**config.mk**
```make
export PLATFORM = asap7
export DESIGN_NAME = button_press_classifier
export DESIGN_NICKNAME = d
export VERILOG_FILES = /design/src/rtl/button_press_classifier.sv
export SDC_FILE = /design/constraint.sdc
export NUM_CORES = 1
export LEC_CHECK = 0
export BUFFER_PORTS_ARGS = -buffer_cell BUFx2_ASAP7_75t_R
export CAP_MARGIN = 0
export CORE_MARGIN = 1.5
export CORE_UTILIZATION = 40
export CORNER = TC
export DETAILED_ROUTE_END_ITERATION = 12
export PLACE_DENSITY_LB_ADDON = 0.08
export SLEW_MARGIN = 20
export SYNTH_ARGS = -nofsm -noshare
export SYNTH_HDL_FRONTEND = slang
export SYNTH_SLANG_ARGS = --single-unit
```
**constraint.sdc**
```tcl
# times in ps, capacitances in fF
create_clock -name CLK -period 680 [get_ports CLK]
set_input_delay 136 -clock CLK [delete_from_list [all_inputs] [get_ports CLK]]
set_output_delay 136 -clock CLK [all_outputs]
set_load 3 [all_outputs]
```
**src/rtl/button_press_classifier.sv**
```systemverilog
// ---------------------------------------------------------------------------
// button_press_classifier
//   Turns debounced, active-high button levels into one-cycle event pulses
//   per channel: short press, long press and, when BTN_DBLCLICK_EN is
//   defined, double click. Each channel has its own FSM and press counter.
//   Channels never interact.
//
//   Optional feature macro: BTN_DBLCLICK_EN
//     undefined : no double-click detection, dbl_pulse tied to 0,
//                 short_pulse appears 1 cycle after the first low sample.
//     defined   : a release opens a gap window of DBL_GAP low samples; a
//                 re-press inside it becomes a double click, otherwise the
//                 short_pulse is emitted when the window closes.
//
// Ports
//   CLK          in   system clock, all logic on posedge
//   RST          in   synchronous reset, active-high
//   btn_level    in   [NB] debounced levels, 1 = pressed, synchronous to CLK
//   short_pulse  out  [NB] 1-cycle pulse: short press completed
//   long_pulse   out  [NB] 1-cycle pulse: long threshold reached while held
//   dbl_pulse    out  [NB] 1-cycle pulse: double click
//   held         out  [NB] level: channel is in LONG (long press still held)
//
// State  | meaning
// -------+------------------------------------------------------------------
// WAIT_REL | after reset; wait for a low level before accepting a press
// IDLE     | released, waiting for a press
// PRESS    | first press in progress, cnt = high samples so far
// LONG     | long threshold reached, button still held
// GAP      | (macro) released after a short press, cnt = low samples so far
// PRESS2   | (macro) second press of a possible double click
// ---------------------------------------------------------------------------
module button_press_classifier #(
  parameter int NB          = 4,
  parameter int LONG_CYCLES = 12_000_000,
  parameter int DBL_GAP     = 3_000_000,
  parameter int CNT_W       = 24
) (
  input  logic          CLK,
  input  logic          RST,
  input  logic [NB-1:0] btn_level,
  output logic [NB-1:0] short_pulse,
  output logic [NB-1:0] long_pulse,
  output logic [NB-1:0] dbl_pulse,
  output logic [NB-1:0] held
);

  // Elaboration-time sanity check on the counter sizing.
  if (LONG_CYCLES < 2 || DBL_GAP < 2 ||
      (longint'(LONG_CYCLES) >> CNT_W) != 0 ||
      (longint'(DBL_GAP) >> CNT_W) != 0) begin : g_bad_params
    $error("button_press_classifier: LONG_CYCLES/DBL_GAP must be >= 2 and fit in CNT_W");
  end

  localparam logic [CNT_W-1:0] LONG_TC = CNT_W'(LONG_CYCLES - 1);
  localparam logic [CNT_W-1:0] CNT_ONE = CNT_W'(1);

`ifdef BTN_DBLCLICK_EN
  localparam logic [CNT_W-1:0] GAP_TC = CNT_W'(DBL_GAP);

  typedef enum logic [2:0] {
    WAIT_REL,
    IDLE,
    PRESS,
    LONG,
    GAP,
    PRESS2
  } state_t;
`else
  typedef enum logic [1:0] {
    WAIT_REL,
    IDLE,
    PRESS,
    LONG
  } state_t;
`endif

  for (genvar i = 0; i < NB; i++) begin : g_ch
    state_t           state;
    logic [CNT_W-1:0] cnt;
    logic             short_r;
    logic             long_r;
    logic             held_r;
`ifdef BTN_DBLCLICK_EN
    logic             dbl_r;
`endif

    always_ff @(posedge CLK) begin
      if (RST) begin
        state   <= WAIT_REL;
        cnt     <= '0;
        short_r <= 1'b0;
        long_r  <= 1'b0;
        held_r  <= 1'b0;
`ifdef BTN_DBLCLICK_EN
        dbl_r   <= 1'b0;
`endif
      end else begin
        // pulses default low so each one lasts exactly one cycle
        short_r <= 1'b0;
        long_r  <= 1'b0;
`ifdef BTN_DBLCLICK_EN
        dbl_r   <= 1'b0;
`endif
        case (state)
          WAIT_REL: begin
            // a button held through reset must be released before it counts
            if (!btn_level[i]) state <= IDLE;
          end
          IDLE: begin
            if (btn_level[i]) begin
              state <= PRESS;
              cnt   <= CNT_ONE;
            end
          end
`ifdef BTN_DBLCLICK_EN
          PRESS, PRESS2: begin
`else
          PRESS: begin
`endif
            if (btn_level[i]) begin
              if (cnt == LONG_TC) begin
                long_r <= 1'b1;
                held_r <= 1'b1;
                state  <= LONG;
              end else begin
                cnt <= cnt + CNT_ONE;
              end
            end else begin
`ifdef BTN_DBLCLICK_EN
              if (state == PRESS2) begin
                dbl_r <= 1'b1;
                state <= IDLE;
              end else begin
                state <= GAP;
                cnt   <= CNT_ONE;
              end
`else
              short_r <= 1'b1;
              state   <= IDLE;
`endif
            end
          end
          LONG: begin
            // release after a long press is silent
            if (!btn_level[i]) begin
              held_r <= 1'b0;
              state  <= IDLE;
            end
          end
`ifdef BTN_DBLCLICK_EN
          GAP: begin
            if (btn_level[i]) begin
              // first press is absorbed into the double click
              state <= PRESS2;
              cnt   <= CNT_ONE;
            end else if (cnt == GAP_TC) begin
              short_r <= 1'b1;
              state   <= IDLE;
            end else begin
              cnt <= cnt + CNT_ONE;
            end
          end
`endif
          default: state <= WAIT_REL;
        endcase
      end
    end

    assign short_pulse[i] = short_r;
    assign long_pulse[i]  = long_r;
    assign held[i]        = held_r;
`ifdef BTN_DBLCLICK_EN
    assign dbl_pulse[i]   = dbl_r;
`else
    assign dbl_pulse[i]   = 1'b0;
`endif
  end

endmodule

```
# Word-level counts from Yosys, hierarchy flattened
# Index checks and enable logic that the tools add are counted.
# totals
input_bits,6
output_inout_bits,16
ff_bits,116
# op_classes
bitwise_logic,8
n_reduce_logical,36
mux,60
n_eq_ne,44
n_addsub,4
# ops
operator,n
2-to-1 mux 24 bit,12
one-hot mux 24 bit (2 select lines),4
"adder 24 x 1 -> 24 bit, second input constant",4
"equality test 24 bit, second input constant",4
"inequality test 2 bit, second input constant",24
2-to-1 mux 2 bit,16
AND reduction 4 bit,8
one-hot mux 2 bit (3 select lines),4
2-to-1 mux 1 bit,20
"equality test 2 bit, second input constant",8
nonzero test 2 bit,8
OR reduction 2 bit,8
"inequality test 3 bit, second input constant",4
AND reduction 3 bit,4
OR reduction 3 bit,4
"equality test 2 x 1 -> 1 bit, second input constant",4
logical NOT 2 bit,4
inverter 1 bit,8
one-hot mux 1 bit (2 select lines),4

# Depth between registers and ports, before layout
# Gate-level depths: netlist (run 1).
# logic_depth
word_depth,4
mapped_depth,9
mapped_depth_nobuf,6

# Least setup slack after synthesis (run 1)
# Ideal clock, no wire load.
# synth_timing
path_kind,register to register
start,reg g_ch[1].cnt[0]
end,reg g_ch[1].cnt[23]
setup_ps,21.5
path_slack_ps,306.2
arrival_ps,352.3
stages_incl_launch_ff,10
cell_sequence,DFFHQNx1 -> BUFx6f -> OR5x1 -> OR5x1 -> BUFx6f -> OR4x1 -> BUFx6f -> OR4x1 -> OR4x1 -> OAI21x1
# synth_via
elab_chain_cells,4
# synth_lines
element,line_no,text
start: declaration,80,logic [CNT_W-1:0] cnt;
start signal: assignment,127,cnt <= cnt + CNT_ONE;
adder 24 x 1 -> 24 bit,127,
2-to-1 mux 24 bit,122,if (cnt == LONG_TC) begin
2-to-1 mux 24 bit,121,if (btn_level[i]) begin
one-hot mux 24 bit (2 select lines),105,case (state)
# Parallel ways exist; a longest one is shown, timed or not. The select of a mux whose other input is x is not followed.
# A chain may end at the register's enable or synchronous reset.

# Worst setup path in the final report (run 1)
# Same ends and word-level chain as after synthesis.

==> summary.txt, run 1 <==
Worst setup path
  – Critical Path Sink Type: register
  – Kind of launch point of the worst setup path: register
  – Data arrival time of the critical path: 481 ps
  – Type of the worst setup path: reg2reg
  – Maximum fanout along the worst path: 9
  – Required arrival time at the worst endpoint: 747 ps

GRT
  – Pin count of the biggest net entering global routing: 24
  – Total GRT Usage: 6.36%
  – Leftover overflow at the end of global routing: 0
  – Via count of the first global-routing pass: 6,012
  – First-pass GRT wire length: 2780 µm

Timing
  – Final count of negative-setup-slack endpoints: 0
  – Total negative slack: 0 ps
  – Unrepaired setup endpoints after global routing: false
  – Final Max Slew Viols: 0
  – Post-route fraction of the period consumed by the critical path: 60.8%
  – Final clock skew: 5.76 ps
  – Final setup slack of the worst path: 266 ps
  – Final critical path time including I/O delays and setup: 414 ps
  – Hold violation count in the final report: 0
  – Transition at the pin with the smallest max-transition slack: 171 ps
  – Highest clock rate: 2.42 GHz
  – Max-Slew Margin vs Limit: 46.6%

Clock network
  – Number of buffers inserted for hold repair after clock tree synthesis: 0
  – Number of levels the H-tree was split into: 4
  – Setup repair bufs after CTS: 0
  – Clock-pin slew of the registers on the worst-case setup and hold paths: 15 ps
  – Clk Tree Root Cell: BUFx4_ASAP7_75t_R
  – Maximum buffer depth of the clock tree: 2
  – Total CTS buffers: 17
  – CTS tree: built
  – Post-CTS Resized: 0
  – Clock insertion delay at the later pin of the skew report: 83 ps
  – Total number of clock tree sinks: 116

Placed design
  – Placer's final routability congestion estimate: 0.553
  – Place WS: 218 ps
  – IO buf count: 17
  – Detail Placement HPWL: 1190 µm

Cells and area
  – Fillers: 1,109
  – Number of nets in the layout: 727
  – Growth of design area from synthesis to finish: 6.42%
  – Diodes inserted: 0
  – Share of final-layout standard cells stronger than drive strength 1: 20.9%

Pwr
  – Overall power: 461 µW
  – Largest voltage drop on the vdd net: 0.00213 V
  – Standby leakage power: 0.0845 µW
  – Pwr dens: 4760 mW/mm²

Synthesis
  – Cells after Synth: 730
  – Seq/Total Area, Yosys: 37.2%
  – Cell variety after synth: 34
  – Count of yosys warnings during synthesis: 1
  – Number of storage elements in the synthesis netlist: 116
  – Avg Cell Area, Syn: 0.125 µm²
  – Post-synthesis instance area: 90.9 µm²

Drt
  – Antenna violation net count after detailed routing: 0
  – DRC errors left: 0
  – Length of routed wiring on M2: 727 µm
  – Routed length on M4: 98 µm
  – Length of routed M3 wiring: 844 µm
  – Number of design-rule violations left by the first detailed-router iteration: 119
  – Detailed-routing iteration count for the pre-antenna-repair pass: 4
  – Via count: 6,434
  – Vias per inst: 7.65
  – Post-Route WL: 1690 µm
  – Wire per inst: 2.01 µm

Floorplanning
  – Die Footprint: 327 µm²
  – Core Region: 223 µm²
  – Die boundary height: 18.1 µm
  – Width of the chip: 18.1 µm
  – Number of primary I/O pins: 22
  – Effective utilization at floorplan: 40.8%
  – Standard-cell rows: 55

Run status
  – Status: completed

Run
  – Number of maximum-capacitance violations: 0

Min path
  – Worst Hold Class: reg2reg
power breakdown:
group          leakage, µW  switching [µW]  total (µW)  internal [µW]
Clock              0.00705            82.7         224            141
Combinational       0.0520            16.4        26.2           9.74
Sequential          0.0254            3.81         211            207
Total               0.0845             103         461            358
final cells by class:
class,count,area [µm²],area share (%)
clock buffer,28,4.87,5.03
clock inverter,1,0.0729,0.0754
inverter,81,3.54,3.66
multi-input combinational,482,49.6,51.3
sequential,116,33.8,35.0
tap,110,3.21,3.32
tie,4,0.175,0.181
timing repair buffer,19,1.41,1.46
Yosys cell counts (all sizes together):
cell | count | area [µm²]
AND4 | 12 | 1.22
AO33 | 1 | 0.146
OA211 | 12 | 1.40
NOR2 | 28 | 2.45
AND2 | 27 | 2.36
DFFHQN | 116 | 33.8
TIELO | 1 | 0.0437
AO32 | 5 | 0.583
OR3 | 57 | 4.99
NAND3 | 3 | 0.481
AOI211 | 5 | 0.875
AO221 | 2 | 0.292
NOR3 | 2 | 0.321
AND3 | 31 | 2.71
OAI22 | 5 | 0.729
AO31 | 1 | 0.233
AO21 | 37 | 3.24
OA31 | 2 | 0.437
INV | 81 | 3.54
OR4 | 43 | 4.39
OR5 | 19 | 2.23
XNOR2 | 4 | 0.642
NAND2 | 47 | 4.11
AOI21 | 22 | 2.57
XOR2 | 3 | 0.481
OAI21 | 36 | 4.20
AND5 | 7 | 0.816
AOI22 | 15 | 2.19
BUF | 50 | 3.86
AO22 | 2 | 0.262
OA21 | 38 | 3.88
OR2 | 16 | 1.40
critical path, stage by stage (launching register included):
cell and delay [ps]:
DFFHQNx1_ASAP7_75t_R 73, OR5x1_ASAP7_75t_R 58, OR5x1_ASAP7_75t_R 79, OR4x1_ASAP7_75t_R 74
OR4x1_ASAP7_75t_R 55, OR4x1_ASAP7_75t_R 44, OAI21x1_ASAP7_75t_R 10
placed cells by master (no fill, tap or decap), drive strengths merged, types with 5 or more instances in the layout:
cell type    n
OA21        38
AND4        12
AO21        37
NOR2        28
BUF         47
AOI22       15
AND2        27
OAI22        5
OR4         43
OR3         57
OR2         16
NAND2       47
AO32         5
OA211       12
AND3        31
INV         82
AND5         7
OR5         19
AOI21       22
DFFHQN     116
AOI211       5
OAI21       36
final timing paths:
| check | startpoint | to | slack, ps | cells after the start |
|---|---|---|---|---|
| worst max register to register | g_ch[1].cnt[0] | g_ch[1].cnt[23] | 266 | 6 |
| worst min-delay path | g_ch[3].cnt[7] | g_ch[3].cnt[7] | 53 | 1 |
| worst max-delay path | g_ch[1].cnt[0] | g_ch[1].cnt[23] | 266 | 6 |
| worst min register to register | g_ch[3].cnt[7] | g_ch[3].cnt[7] | 53 | 1 |
metal layers:
layer / share of wire, % / vias to the layer above / track usage, %
M7: 0 / - / 0
M6: 0 / 0 / 0
M5: 1.4 / 0 / 1.26
M4: 5.8 / 27 / 2.06
M3: 50 / 273 / 12.9
M2: 43 / 3567 / 14.7
M1: - / 2567 / -
cell families (layout without fill, tap and decap cells):
kind of cell,Yosys count,count (layout),share of synthesized area (%)
simple gates,292,292,30.2
compound gates,183,183,23.1
buf+inv,131,129,8.15
flops,116,116,37.2
xor+xnor,7,7,1.23
other cells,1,4,0.0481
flip-flops by register name, indices dropped and copies added, names as in the netlist:
signal	flops
g_ch.cnt	96
g_ch.short_r	4
g_ch.held_r	4
g_ch.long_r	4
g_ch.state	8
per-stage QoR:
step | utilization (%) | std cells | area (µm²) | hold slack, ps
finish | 43.4 | 841 | 96.7 | 53.4
global route | 43.4 | 841 | 96.7 | 55.2
CTS | 43.4 | 841 | 96.7 | 54.2
detailed placement | 41.2 | 812 | 91.8 | 53.3
global placement | 41.2 | 812 | 91.8 | 52.6
floorplan | - | 733 | 91.0 | 51.3
No activity file was read; power rests on OpenSTA's default activity.
==> run 2: changes to the inputs <==
==> constraint.sdc (replaced) <==
# times in ps, capacitances in fF
create_clock -name CLK -period 360 [get_ports CLK]
set_input_delay 72 -clock CLK [delete_from_list [all_inputs] [get_ports CLK]]
set_output_delay 72 -clock CLK [all_outputs]
set_load 3 [all_outputs]
==> summary.txt, run 2 (synthesis gave the netlist of run 1 again) <==
Min path
  – Capture endpoint of the worst hold path: g_ch[1].state[0]
  – Hold Path Depth: 2 (+1)
  – Worst Hold Class: in2reg
  – Startpoint of the lowest-slack hold path: btn_level[1]

GRT
  – Leftover overflow at the end of global routing: 0 (unchanged)
  – Via count of the first global-routing pass: 6,044 (+0.53%)
  – Pin count of the biggest net entering global routing: 25 (+4.2%)
  – Total GRT Usage: 6.63% (+0.27 points)
  – First-pass GRT wire length: 2880 µm (+3.7%)

Worst setup path
  – Cells on worst reg2reg path: 7 (+1)
  – Critical R2R Capture: g_ch[1].cnt[8]
  – Kind of launch point of the worst setup path: register
  – Data arrival time of the critical path: 401 ps (-80 ps)
  – Source of the worst register-to-register timing path: g_ch[1].cnt[11]
  – Type of the worst setup path: reg2reg
  – Required arrival time at the worst endpoint: 426 ps (-321 ps)
  – Maximum fanout along the worst path: 13 (+4)
  – Critical Path Sink Type: register
  – FF-to-FF setup slack: 25 ps (-242 ps)

Pwr
  – Standby leakage power: 0.0926 µW (+9.6%)
  – Largest voltage drop on the vdd net: 0.00339 V (+59%)
  – Pwr dens: 9190 mW/mm² (+93%)

Timing
  – Total negative slack: 0 ps (unchanged)
  – Max-Slew Margin vs Limit: 63.1% (+16 points)
  – Hold violation count in the final report: 0 (unchanged)
  – Unrepaired setup endpoints after global routing: false
  – Post-route fraction of the period consumed by the critical path: 93.1% (+32 points)
  – Highest clock rate: 2.98 GHz (+23%)
  – Transition at the pin with the smallest max-transition slack: 118 ps (-52.6 ps)
  – Final Max Slew Viols: 0 (unchanged)
  – Final critical path time including I/O delays and setup: 335 ps (-78.3 ps)
  – Final clock skew: 5.19 ps (-0.563 ps)
  – Final count of negative-setup-slack endpoints: 0 (unchanged)
  – Final setup slack of the worst path: 24.7 ps (-242 ps)

Floorplanning
  – Width of the chip: 18.1 µm (unchanged)
  – Number of primary I/O pins: 22 (unchanged)
  – Core Region: 223 µm² (unchanged)
  – Effective utilization at floorplan: 40.8% (unchanged)
  – Die boundary height: 18.1 µm (unchanged)
  – Die Footprint: 327 µm² (unchanged)
  – Standard-cell rows: 55 (unchanged)

Clock network
  – Total CTS buffers: 17 (unchanged)
  – CTS tree: built
  – Clk Tree Root Cell: BUFx4_ASAP7_75t_R
  – Maximum buffer depth of the clock tree: 2 (unchanged)
  – Number of levels the H-tree was split into: 4 (unchanged)
  – Clock insertion delay at the later pin of the skew report: 83 ps (about the same)
  – Post-CTS Resized: 0 (unchanged)
  – Clock-pin slew of the registers on the worst-case setup and hold paths: 15 ps (about the same)
  – Setup repair bufs after CTS: 0 (unchanged)
  – Number of buffers inserted for hold repair after clock tree synthesis: 0 (unchanged)
  – Total number of clock tree sinks: 116 (unchanged)

Drt
  – Length of routed M3 wiring: 858 µm (+1.7%)
  – Via count: 6,448 (+0.22%)
  – DRC errors left: 0 (unchanged)
  – Length of routed wiring on M2: 759 µm (+4.4%)
  – Number of design-rule violations left by the first detailed-router iteration: 140 (+18%)
  – Vias per inst: 7.33 (-4.2%)
  – Post-Route WL: 1740 µm (+3.0%)
  – Detailed-routing iteration count for the pre-antenna-repair pass: 4 (unchanged)
  – Wire per inst: 1.98 µm (-1.6%)
  – Routed length on M4: 96 µm (-2.0%)
  – Antenna violation net count after detailed routing: 0 (unchanged)

Cells and area
  – Reg with most FFs: g_ch.cnt
  – Max reg flops: 96 (unchanged)
  – Diodes inserted: 0 (unchanged)
  – Registers with the most flip-flops: g_ch.cnt (96), g_ch.state (8)
  – Design area: 101 µm² (+4.1%)
  – Commonest cells after routing, fill and taps aside: DFFHQNx1_ASAP7_75t_R, INVx1_ASAP7_75t_R, OR3x1_ASAP7_75t_R
  – Most common cell after layout, fill and taps aside: DFFHQNx1_ASAP7_75t_R
  – Multi-input combinational cell area: 49.6 µm² (unchanged)
  – Growth of design area from synthesis to finish: 10.8%
  – Storage element area: 33.8 µm² (unchanged)
  – Number of nets in the layout: 763 (+5.0%)
  – Share of final-layout standard cells stronger than drive strength 1: 24.9% (+4.0 points)
  – Fillers: 1,166 (+5.1%)

Placed design
  – Detail Placement HPWL: 1270 µm (+6.0%)
  – IO buf count: 17 (unchanged)
  – Placer's final routability congestion estimate: 0.583 (+5.4%)
  – Place WS: 28.8 ps (-189 ps)
  – Placed standard-cell area: 95.0 µm² (+3.5%)

Run status
  – Status: completed

Run
  – Number of maximum-capacitance violations: 0 (unchanged)
[run 2: changes by cell type in the layout (fill, tap and decap cells not counted)]
cell | before | now
BUFx24_ASAP7_75t_R | 0 | 2
BUFx3_ASAP7_75t_R | 2 | 37
BUFx4f_ASAP7_75t_R | 7 | 1
BUFx6f_ASAP7_75t_R | 0 | 1
INVx3_ASAP7_75t_R | 1 | 5
INVx5_ASAP7_75t_R | 0 | 3
[run 2: layer usage]
| metal | part of all wire (%) | track usage [%] | up-vias |
|---|---|---|---|
| M6 | 0 | 0 | 0 |
| M4 | 5.5 | 1.86 | 33 |
| M2 | 44 | 15.7 | 3543 |
| M3 | 49 | 13.3 | 230 |
| M1 | - | - | 2642 |
| M7 | 0 | 0 | - |
| M5 | 1.7 | 1.39 | 0 |
[run 2: stage by stage]
| stage | std cells | util (%) | total power (µW) | hold slack, ps |
|---|---|---|---|---|
| floorplan | 733 | - | 455 | 51.3 |
| global placement | 848 | 42.6 | 462 | 53.2 |
| detailed placement | 848 | 42.6 | 462 | 53.4 |
| CTS | 880 | 45.2 | 932 | 4.49 |
| global route | 880 | 45.2 | 949 | 2.48 |
| finish | 880 | 45.2 | 925 | 8.54 |
[run 2: where the power goes]
group | internal (µW) | switching (µW)
registers | 390 | 6.14
clock network | 301 | 173
logic | 21.2 | 33.0
[run 2: how the worst max path moves through the flow]
stage | from | end | slack, ps | cells after the start
final | g_ch[1].cnt[11] | g_ch[1].cnt[8] | 25 | 7
after CTS | g_ch[3].cnt[6] | g_ch[3].cnt[22] | 22 | 6
after floorplan | g_ch[1].cnt[0] | g_ch[1].cnt[23] | -10 | 9
after global placement | g_ch[2].cnt[0] | g_ch[2].cnt[17] | 31 | 6
after global routing | g_ch[1].cnt[2] | g_ch[1].cnt[23] | 13 | 7
after detailed placement | g_ch[2].cnt[0] | g_ch[2].cnt[17] | 29 | 6
[run 2: area by class of cell]
class | count | share of cell area, %
inverter | 81 | 3.52
clock buffer | 24 | 5.01
tie | 4 | 0.174
tap | 110 | 3.18
multi-input combinational | 482 | 49.3
timing repair buffer | 55 | 4.59
sequential | 116 | 33.6
clock inverter | 8 | 0.666
[run 2: worst max-delay path: stages, from the launching register on]
cell and delay, ps:
DFFHQNx1_ASAP7_75t_R 70, OR4x1_ASAP7_75t_R 46, OR5x1_ASAP7_75t_R 47, OR5x1_ASAP7_75t_R 53
NAND2x1_ASAP7_75t_R 22, BUFx3_ASAP7_75t_R 34, AOI22x1_ASAP7_75t_R 22, OAI22x1_ASAP7_75t_R 19
==> run 3: changes to the inputs <==
--- a/config.mk
+++ b/config.mk
@@ -8,8 +8,9 @@
 export BUFFER_PORTS_ARGS = -buffer_cell BUFx2_ASAP7_75t_R
 export CAP_MARGIN = 0
 export CORE_MARGIN = 1.5
-export CORE_UTILIZATION = 40
+export CORE_UTILIZATION = 25
 export CORNER = TC
+export CTS_CLUSTER_SIZE = 25
 export DETAILED_ROUTE_END_ITERATION = 12
 export PLACE_DENSITY_LB_ADDON = 0.08
 export SLEW_MARGIN = 20
==> summary.txt, run 3 (synthesis gave the netlist of run 1 again) <==
Worst setup path
  – Sequence of cells on the critical path: OR4x1 -> OR4x1 -> OR4x1 -> OR4x1 -> AO21x1 -> OA21x2
  – Most used cell along the critical path: OR4x1_ASAP7_75t_R
  – Required arrival time at the worst endpoint: 439 ps (+13 ps)
  – Critical Path Sink Type: register
  – CP peak stage delay: 69 ps (about the same)
  – Buf/Inv on CP: 0 (-1)
  – Type of the worst setup path: reg2reg
  – Highest-delay cell along the critical path: OR4x1_ASAP7_75t_R
  – Data arrival time of the critical path: 419 ps (+18 ps)
  – Kind of launch point of the worst setup path: register
  – Largest delay contributor family on the critical path: simple AND/OR/NAND/NOR gates
  – Maximum fanout along the worst path: 10 (-3)

Timing
  – Max-Slew Margin vs Limit: 62.9% (-0.19 points)
  – Final setup slack of the worst path: 19.9 ps (-4.76 ps)
  – Hold violation count in the final report: 0 (unchanged)
  – Final count of negative-setup-slack endpoints: 0 (unchanged)
  – Final clock skew: 5.89 ps (+0.701 ps)
  – Worst hold slack across all endpoints: 8.33 ps (-0.214 ps)
  – Transition at the pin with the smallest max-transition slack: 119 ps (+0.621 ps)
  – Final Max Slew Viols: 0 (unchanged)
  – Unrepaired setup endpoints after global routing: false
  – Post-route fraction of the period consumed by the critical path: 94.5% (+1.3 points)
  – Final critical path time including I/O delays and setup: 340 ps (+4.76 ps)
  – Highest clock rate: 2.94 GHz (-1.4%)
  – Total negative slack: 0 ps (unchanged)

Drt
  – Antenna violation net count after detailed routing: 0 (unchanged)
  – Length of routed wiring on M2: 910 µm (+20%)
  – Post-Route WL: 2010 µm (+15%)
  – DRC errors left: 0 (unchanged)
  – Via count: 6,554 (+1.6%)
  – Routed length on M4: 99 µm (+3.1%)
  – Length of routed M3 wiring: 971 µm (+13%)
  – Number of design-rule violations left by the first detailed-router iteration: 157 (+12%)
  – Vias per inst: 7.12 (-2.8%)
  – Detailed-routing iteration count for the pre-antenna-repair pass: 4 (unchanged)
  – Wire per inst: 2.19 µm (+10%)

Cells and area
  – Number of nets in the layout: 773 (+1.3%)
  – Registers with the most flip-flops: g_ch.cnt (96), g_ch.state (8)
  – Design area: 103 µm² (+2.5%)
  – Share of final-layout standard cells stronger than drive strength 1: 25.9% (+0.96 points)
  – Growth of design area from synthesis to finish: 13.6%
  – Most common cell after layout, fill and taps aside: DFFHQNx1_ASAP7_75t_R
  – Max reg flops: 96 (unchanged)
  – Commonest cells after routing, fill and taps aside: DFFHQNx1_ASAP7_75t_R, INVx1_ASAP7_75t_R, OR3x1_ASAP7_75t_R
  – Final core utilization: 28.7% (-16 points)
  – Diodes inserted: 0 (unchanged)
  – Reg with most FFs: g_ch.cnt

Run status
  – Status: completed

Floorplanning
  – Die boundary height: 22.1 µm (+22%)
  – Die Footprint: 487 µm² (+49%)
  – Width of the chip: 22.1 µm (+22%)
  – Standard-cell rows: 70 (+27%)
  – Number of primary I/O pins: 22 (unchanged)
  – Core Region: 359 µm² (+61%)
  – Effective utilization at floorplan: 25.3% (-15 points)

Pwr
  – Standby leakage power: 0.0960 µW (+3.7%)
  – Reported net switching power: 230 µW (+8.4%)
  – Clock network power share: 54.5% (+3.2 points)
  – Sw Share: 23.2% (+0.23 points)
  – Part of the total power dissipated in sequential elements: 39.7% (-3.1 points)
  – Largest voltage drop on the vdd net: 0.00321 V (-5.2%)
  – Cell internal pwr: 763 µW (+7.0%)
  – Proportion of power drawn by combinational gates: 5.8% (about the same)
  – Pwr dens: 9620 mW/mm² (+4.7%)

Clock network
  – Total CTS buffers: 17 (unchanged)
  – Total number of clock tree sinks: 116 (unchanged)
  – Clock insertion delay at the later pin of the skew report: 86 ps (+3 ps)
  – Clk Tree Root Cell: BUFx4_ASAP7_75t_R
  – Number of buffers inserted for hold repair after clock tree synthesis: 0 (unchanged)
  – Clock-pin slew of the registers on the worst-case setup and hold paths: 15 ps (about the same)
  – CTS tree: built
  – Maximum buffer depth of the clock tree: 2 (unchanged)
  – Setup repair bufs after CTS: 0 (unchanged)
  – Post-CTS Resized: 0 (unchanged)
  – Number of levels the H-tree was split into: 4 (unchanged)

GRT
  – Pin count of the biggest net entering global routing: 20 (-20%)
  – Leftover overflow at the end of global routing: 0 (unchanged)
  – Via count of the first global-routing pass: 6,122 (+1.3%)
  – Total GRT Usage: 5.11% (-1.5 points)
  – First-pass GRT wire length: 3180 µm (+10%)

Placed design
  – Placer's final routability congestion estimate: 0.547 (-6.2%)
  – Detail Placement HPWL: 1480 µm (+17%)
  – Placed standard-cell area: 96.8 µm² (+1.8%)
  – IO buf count: 17 (unchanged)
  – Place WS: 24.4 ps (-4.36 ps)

Run
  – Number of maximum-capacitance violations: 0 (unchanged)

Min path
  – Worst Hold Class: in2reg
==> run 3: changes by cell type in the layout (fill, tap and decap cells not counted) <==
cell / delta
BUFx10_ASAP7_75t_R: -3
BUFx2_ASAP7_75t_R: -1
BUFx24_ASAP7_75t_R: +3
BUFx3_ASAP7_75t_R: +10
INVx3_ASAP7_75t_R: -1
INVx5_ASAP7_75t_R: -1
INVx6_ASAP7_75t_R: +3
==> run 3: worst paths after layout <==
check | from | endpoint | slack [ps] | cells after the start
setup / recovery | g_ch[3].cnt[6] | g_ch[3].cnt[22] | 20 | 6
hold / removal | btn_level[1] | g_ch[1].state[0] | 8 | 2
setup reg to reg | g_ch[3].cnt[6] | g_ch[3].cnt[22] | 20 | 6
hold reg to reg | g_ch[2].cnt[7] | g_ch[2].cnt[7] | 53 | 1
==> run 3: layer usage <==
metal	vias up	share of wire (%)	global-route usage (%)
M1	2662	-	-
M2	3658	45	12.5
M4	21	4.9	1.37
M7	-	0	0
M6	0	0	0
M5	0	1.5	1.26
M3	213	48	9.78
==> run 3: area by class of cell <==
type	count	area [µm²]
repair buffers	65	5.50
well taps	140	4.08
clock buffers	23	5.67
multi-input cells	482	49.6
inverters	81	3.54
fillers	1616	256
flip-flops and latches	116	33.8
clock inverters	9	0.846
tie cells	4	0.175
==> run 3: power groups by stage <==
stage	logic, µW	clock network, µW	registers [µW]
global placement	58.4	0	406
finish	58.1	541	394
CTS	58.8	549	394
detailed placement	58.7	0	406
floorplan	47.7	0	407
global route	61.9	562	394
==> run 3: stage by stage <==
step | total power, µW | std cells
global route | 1020 | 920
detailed placement | 465 | 888
CTS | 1000 | 920
finish | 993 | 920
global placement | 465 | 888
floorplan | 455 | 733
